$ cat src/rtl/mips_pkg.sv
// Shared MIPS pipeline definitions: opcodes, ALUOp encodings and the IF/ID
// register layout used by the fetch stage.
package mips_pkg;

   localparam logic [5:0]  OP_RTYPE  = 6'b000000;
   localparam logic [5:0]  OP_LW     = 6'b100011;
   localparam logic [5:0]  OP_SW     = 6'b101011;
   localparam logic [5:0]  OP_BEQ    = 6'b000100;

   // sll $0,$0,0 -- also what a flushed IF/ID slot presents downstream.
   localparam logic [31:0] NOP_INSTR = 32'h0000_0000;

   typedef enum logic [1:0] {
      ALUOP_ADD   = 2'b00,
      ALUOP_SUB   = 2'b01,
      ALUOP_FUNCT = 2'b10
   } alu_op_e;

   typedef enum logic [1:0] {
      FETCH_ADVANCE,
      FETCH_HOLD,
      FETCH_REDIRECT
   } fetch_sel_e;

   typedef struct packed {
      logic [31:0] instr;
      logic [31:0] pc4;
      logic        valid;
   } if_id_t;

   localparam if_id_t IF_ID_BUBBLE = '{instr: NOP_INSTR, pc4: 32'h0, valid: 1'b0};

endpackage : mips_pkg

$ cat src/rtl/instr_fetch_stage_if.sv
// Control, loader and IF/ID signals between the fetch stage and the rest of
// the pipeline (master = pipeline/loader side, slave = fetch stage).
interface instr_fetch_stage_if #(
   parameter int IMEM_DEPTH = 64
);
   localparam int AW = $clog2(IMEM_DEPTH);

   logic          stall;
   logic          branch_taken;
   logic [31:0]   branch_target;
   logic          imem_we;
   logic [AW-1:0] imem_waddr;
   logic [31:0]   imem_wdata;

   logic [31:0]   pc_out;
   logic [31:0]   if_id_instr;
   logic [5:0]    if_id_op;
   logic [31:0]   if_id_pc4;
   logic          if_id_valid;

   modport master (
      output stall, branch_taken, branch_target, imem_we, imem_waddr, imem_wdata,
      input  pc_out, if_id_instr, if_id_op, if_id_pc4, if_id_valid
   );

   modport slave (
      input  stall, branch_taken, branch_target, imem_we, imem_waddr, imem_wdata,
      output pc_out, if_id_instr, if_id_op, if_id_pc4, if_id_valid
   );

endinterface : instr_fetch_stage_if

$ cat src/rtl/instr_mem.sv
// Word-addressed instruction memory: one synchronous write port for the
// program loader, one combinational read port for fetch.
module instr_mem #(
   parameter int DEPTH = 64,
   parameter int AW    = $clog2(DEPTH)
) (
   input  logic          clk,
   input  logic          we,
   input  logic [AW-1:0] waddr,
   input  logic [31:0]   wdata,
   input  logic [AW-1:0] raddr,
   output logic [31:0]   rdata
);

   logic [31:0] mem [DEPTH];

   // NOTE: the array has no reset -- program contents must survive rst_n, and
   // clearing a RAM on reset would also stop it mapping onto memory macros.
   always_ff @(posedge clk) begin
      if (we) begin
         mem[waddr] <= wdata;
      end
   end

   // Read sees the pre-edge contents, so a same-cycle write is visible next cycle.
   assign rdata = mem[raddr];

endmodule : instr_mem

$ cat src/rtl/instr_fetch_stage.sv
// MIPS IF stage: PC register, instruction memory and the IF/ID pipeline
// register, with branch redirect (highest priority) and load-use stall.
module instr_fetch_stage
   import mips_pkg::*;
#(
   parameter int          IMEM_DEPTH = 64,
   parameter logic [31:0] RESET_PC   = 32'h0000_0000
) (
   input  logic                clk,
   input  logic                rst_n,
   instr_fetch_stage_if.slave  bus
);

   localparam int AW = $clog2(IMEM_DEPTH);

   logic [31:0] pc_q, pc_d;
   logic [31:0] pc_plus4;
   logic [31:0] fetch_word;
   if_id_t      if_id_q, if_id_d;
   fetch_sel_e  sel;

   assign pc_plus4 = pc_q + 32'd4;

   instr_mem #(
      .DEPTH (IMEM_DEPTH)
   ) u_imem (
      .clk   (clk),
      .we    (bus.imem_we),
      .waddr (bus.imem_waddr),
      .wdata (bus.imem_wdata),
      .raddr (pc_q[AW+1:2]),
      .rdata (fetch_word)
   );

   // NOTE: every always_comb output gets a default first, so no path leaves a
   // signal unassigned and no latch is inferred.
   always_comb begin
      sel = FETCH_ADVANCE;
      if (bus.branch_taken) begin
         sel = FETCH_REDIRECT;
      end else if (bus.stall) begin
         sel = FETCH_HOLD;
      end
   end

   always_comb begin
      pc_d    = pc_q;
      if_id_d = if_id_q;
      unique case (sel)
         FETCH_REDIRECT: begin
            pc_d    = bus.branch_target & ~32'h3;
            if_id_d = IF_ID_BUBBLE;
         end
         FETCH_HOLD: begin
            pc_d    = pc_q;
            if_id_d = if_id_q;
         end
         default: begin
            pc_d          = pc_plus4;
            if_id_d.instr = fetch_word;
            if_id_d.pc4   = pc_plus4;
            if_id_d.valid = 1'b1;
         end
      endcase
   end

   // NOTE: sequential state uses non-blocking assignments so every flop samples
   // its pre-edge inputs regardless of statement order.
   always_ff @(posedge clk or negedge rst_n) begin
      if (!rst_n) begin
         pc_q    <= RESET_PC;
         if_id_q <= IF_ID_BUBBLE;
      end else begin
         pc_q    <= pc_d;
         if_id_q <= if_id_d;
      end
   end

   assign bus.pc_out      = pc_q;
   assign bus.if_id_instr = if_id_q.instr;
   assign bus.if_id_op    = if_id_q.instr[31:26];
   assign bus.if_id_pc4   = if_id_q.pc4;
   assign bus.if_id_valid = if_id_q.valid;

endmodule : instr_fetch_stage

$ cat src/flat_wrapper.sv
// flat-port wrapper written by rule: the top's interface ports become plain ports
module instr_fetch_stage_flat import mips_pkg::*;
#(
   parameter int          IMEM_DEPTH = 64,
   parameter logic [31:0] RESET_PC   = 32'h0000_0000
)
  (clk, rst_n, bus_stall, bus_branch_taken, bus_branch_target, bus_imem_we, bus_imem_waddr, bus_imem_wdata, bus_pc_out, bus_if_id_instr, bus_if_id_op, bus_if_id_pc4, bus_if_id_valid);
  instr_fetch_stage_if #(.IMEM_DEPTH(IMEM_DEPTH)) bus_i ();
  input  logic clk;
  input  logic rst_n;
  input wire logic [$bits(bus_i.stall)-1:0] bus_stall;
  input wire logic [$bits(bus_i.branch_taken)-1:0] bus_branch_taken;
  input wire logic [$bits(bus_i.branch_target)-1:0] bus_branch_target;
  input wire logic [$bits(bus_i.imem_we)-1:0] bus_imem_we;
  input wire logic [$bits(bus_i.imem_waddr)-1:0] bus_imem_waddr;
  input wire logic [$bits(bus_i.imem_wdata)-1:0] bus_imem_wdata;
  output wire logic [$bits(bus_i.pc_out)-1:0] bus_pc_out;
  output wire logic [$bits(bus_i.if_id_instr)-1:0] bus_if_id_instr;
  output wire logic [$bits(bus_i.if_id_op)-1:0] bus_if_id_op;
  output wire logic [$bits(bus_i.if_id_pc4)-1:0] bus_if_id_pc4;
  output wire logic [$bits(bus_i.if_id_valid)-1:0] bus_if_id_valid;
  assign bus_i.stall = bus_stall;
  assign bus_i.branch_taken = bus_branch_taken;
  assign bus_i.branch_target = bus_branch_target;
  assign bus_i.imem_we = bus_imem_we;
  assign bus_i.imem_waddr = bus_imem_waddr;
  assign bus_i.imem_wdata = bus_imem_wdata;
  assign bus_pc_out = bus_i.pc_out;
  assign bus_if_id_instr = bus_i.if_id_instr;
  assign bus_if_id_op = bus_i.if_id_op;
  assign bus_if_id_pc4 = bus_i.if_id_pc4;
  assign bus_if_id_valid = bus_i.if_id_valid;
  instr_fetch_stage #(.IMEM_DEPTH(IMEM_DEPTH), .RESET_PC(RESET_PC)) u_core (.clk(clk), .rst_n(rst_n), .bus(bus_i));
endmodule
$ cat config.mk
export PLATFORM = asap7
export DESIGN_NAME = instr_fetch_stage_flat
export DESIGN_NICKNAME = d
export VERILOG_FILES = /design/src/rtl/mips_pkg.sv /design/src/rtl/instr_fetch_stage_if.sv /design/src/rtl/instr_mem.sv /design/src/rtl/instr_fetch_stage.sv /design/src/flat_wrapper.sv
export SDC_FILE = /design/constraint.sdc
export NUM_CORES = 2
export LEC_CHECK = 0
export ABC_AREA = 1
export BUFFER_PORTS_ARGS = -buffer_cell BUFx2_ASAP7_75t_R
export CAP_MARGIN = 10
export CORE_MARGIN = 2
export CORE_UTILIZATION = 39
export CORNER = BC
export CTS_CLUSTER_SIZE = 16
export DETAILED_ROUTE_END_ITERATION = 7
export GPL_TIMING_DRIVEN = 1
export PLACE_DENSITY = 0.67
export SYNTH_ARGS = -nofsm -noshare
export SYNTH_HDL_FRONTEND = slang
export SYNTH_SLANG_ARGS = --single-unit
$ cat constraint.sdc
# times in ps, capacitances in fF
create_clock -name clk -period 280 [get_ports clk]
set_clock_uncertainty 20 [all_clocks]
set_input_delay 70 -clock clk [delete_from_list [all_inputs] [get_ports clk]]
set_output_delay 70 -clock clk [all_outputs]
set_load 1 [all_outputs]
==> impl_metrics.toml <==
[route]
firstDrtPassIters = 4
first_iter_violations = 1892
wl_m3_mm = 19.8
wl_per_cell_um = 2.91
ant_nets = 0
via_per_inst = 7.88
wl_m2_mm = 15.6
via_count = 110000
drc = 0
drt-total-wl_mm = 40.8
m4WireLength_mm = 4.51

[clock_network]
cts_buffers = 155
clk_pin_slew_worst_paths_ps = 15
htree_num_levels = 4
clock_latency_ps = 104
clk_path_buf_depth = 4
root_buffer = "BUFx16f"
cts_tree = "done"
cts.sinks = 2142

[placement]
gp_congestion = 0.610
dp_hpwl_mm = 28.4
postPlaceCellArea_sq_um = 1620
portBuffers = 173

[floorplanning]
fp.dieW_um = 67.1
die_y_um = 67.1
ios = 178
design.die.area_sq_um = 4500
start_util_pct = 39.1
std_cell_rows = 233
coreArea_sq_um = 3960

[global_route]
grt-ovfl-total = 0
grt_usage_pct = 10.5
grt_pass1_vias = 93100
grt_first_pass_wirelength_mm = 58.5
grt_start_max_net_pins = 52

[hold_path]
worstHoldPathType = "input pin to flip-flop"

[logic_synthesis]
seq_area_frac_synth_pct = 40.8
yosysUniqueCellTypes = 38
synth_area_leaders = "DFFHQNx1 38%, AO21x1 8.9%, NOR2x1 8.8%"
netlist_area_sq_um = 1550
syn_inst = 12500
synth_warnings = 1
synthArstFlopShare_pct = 4.39
yosys_register_bits = 2142
synth_area_leader_cell = "DFFHQNx1"
synthFlopType = "DFFHQNx1"
avgSynthCellArea_sq_um = 0.124
synth_top_area_share_pct = 38.5

[critical_path]
crit_chain = "BUFx6f -> INVx13 -> BUFx12f -> BUFx12f -> BUFx6f -> BUFx6f -> BUFx12f -> BUFx12f -> OA21x2 -> OAI21x1 -> AOI21x1 -> NOR3x1 -> NOR2x1 -> AOI21x1 -> OAI21x1"
worst_path_largest_cell_delay_ps = 42
crit_required_ps = 341
rrSetupSlack_ps = -43
worstSetupEndpointType = "flip-flop"
cpMostUsedCell = "BUFx12f"
path_class = "flip-flop to flip-flop"
worst-endpoint-arrival_ps = 384
start_kind = "flip-flop"
cpMaxStageDelayCell = "DFFASRHQNx1"
cp_max_fo = 24

[sta]
tns_ps = -1682
fmax_ghz = 3.10
slew_headroom_pct = 46.2
min_period_ps = 323
period_share_pct = 115
worst_pin_slew_ps = 172
drv_slew = 0
report.final.setup_viol = 81
rsz0062_at_grt = "yes"
hold_violations = 0
layout_setup_ws_ps = -43.0

[layout]
drive_gt1_share_pct = 24.8
diodes = 0
area_growth_pct = 12.0
final_area_sq_um = 1740
final_nets = 13400

[pwr]
power_density_nw_per_um2 = 20400
ir_drop_mv = 8.13
leakagePower_nw = 1130

[status]
violations = "setup timing"
status = "finished, violations left"

[job]
cap_viol_max_count = 0
==> timing repair <==
| item | in CTS | in global routing |
|---|---|---|
| pin swaps | 31 | 70 |
| gates cloned | 7 | 5 |
| gates resized for setup | 249 | 72 |
| endpoints found under the setup margin | 160 | 92 |
| hold buffers | 270 | 0 |
| setup buffers | 138 | 42 |
| hold endpoints to repair | 1027 | 0 |
==> cell usage in the layout (no fill, tap or decap), drive strengths merged <==
cell	instances
DFFHQN	2048
BUF	1807
AO21	1582
NOR2	1565
NAND2	1506
INV	1329
OA21	1076
OAI21	920
AOI21	768
AND2	238
DFFASRHQN	94
TIEHI	94
AND3	85
AOI22	69
NOR3	46
NAND3	34
AND4	13
OAI22	11
OR4	9
AO221	8
AO22	4
CKINVDC	4
AOI211	2
TIELO	2
AO32	1
XOR2	1
OR2	1
OR3	1
==> Yosys cell counts (22+ instances only) <==
cell type,instances
AND3x1,84
INVx1,1314
NAND2x2,57
BUFx4f,22
OAI21x1,920
AND2x2,238
AOI21x1,768
DFFASRHQNx1,94
BUFx3,259
BUFx6f,30
DFFHQNx1,2048
AO21x1,1582
NAND2x1,1448
OA21x2,1076
NOR2x1,1558
NOR3x1,46
AOI22x1,69
NAND3x1,34
BUFx5,24
BUFx2,713
==> critical path, delay by kind of cell, from the launching register on <==
family / cells / cell delay, ps
compound gates: 5 / 63
simple gates: 2 / 30
flops: 1 / 42
buf+inv: 8 / 115
==> path summary, 6_finish.rpt <==
kind                                           from                    endpoint  cells after the start
min reg2reg                u_core.bus.if_id_pc4[23]    u_core.bus.if_id_pc4[23]                      1
min                               bus_imem_wdata[0]    u_core.u_imem.mem[48][0]                      4
min in group asynchronous                     rst_n        u_core.bus.pc_out[2]                      6
max in group asynchronous                     rst_n    u_core.bus.if_id_pc4[28]                      6
max                            u_core.bus.pc_out[3]  u_core.bus.if_id_instr[30]                     15
max reg2reg                    u_core.bus.pc_out[3]  u_core.bus.if_id_instr[30]                     15
==> sequential cells by signal, indices dropped and copies added, names as in the netlist <==
signal / count
u_core.bus.if_id_valid: 1
u_core.bus.pc_out: 30
u_core.bus.if_id_pc4: 31
u_core.bus.if_id_instr: 32
u_core.u_imem.mem: 2048
==> kinds of logic (layout without fill, tap and decap cells) <==
| group | after synthesis | after routing | synth area share (%) |
|---|---|---|---|
| simple gates | 3497 | 3498 | 20.4 |
| flops | 2142 | 2142 | 40.8 |
| compound gates | 4441 | 4441 | 29.6 |
| xor+xnor | 1 | 1 | 0.0103 |
| buf+inv | 2384 | 3140 | 9.28 |
| other cells | 2 | 96 | 0.00564 |
==> cell type report <==
type | count | area [sq um]
clock buffers | 183 | 68.6
clock inverters | 10 | 2.39
fillers | 19000 | 2230
inverters | 1321 | 59.4
multi-input cells | 7940 | 777
flip-flops and latches | 2142 | 633
well taps | 701 | 20.4
tie cells | 96 | 4.20
repair buffers | 1624 | 174
repair inverters | 2 | 0.204
==> through the flow <==
| step | utilization (%) | hold WS [ps] | worst slack (ps) | std cells | power (mW) |
|---|---|---|---|---|---|
| 6_report | 43.9 | 17.6 | -43.0 | 14000 | 35.4 |
| 3_3_place_gp | 40.9 | 18.0 | -16.3 | 13400 | 23.4 |
| 3_5_place_dp | 40.9 | 18.1 | -19.1 | 13400 | 23.4 |
| 5_1_grt | 43.9 | 11.7 | -47.6 | 14000 | 36.2 |
| 4_1_cts | 43.7 | 0.102 | -49.9 | 14000 | 35.3 |
| 2_1_floorplan | - | 16.9 | 20.0 | 12600 | 22.2 |
==> power breakdown <==
part	internal [mW]	switching [mW]
combinational	3.94	4.64
clock	7.38	4.43
sequential	14.1	0.899
total	25.4	9.96
==> routing by layer <==
layer | track usage [%] | share of wire (%)
M3 | 21.6 | 49
M4 | 2.12 | 11
M2 | 25.8 | 38
M5 | 1.43 | 2.1
M6 | 0 | 0
M7 | 0.0280 | 0.029
No activity file was read; power rests on OpenSTA's default activity.
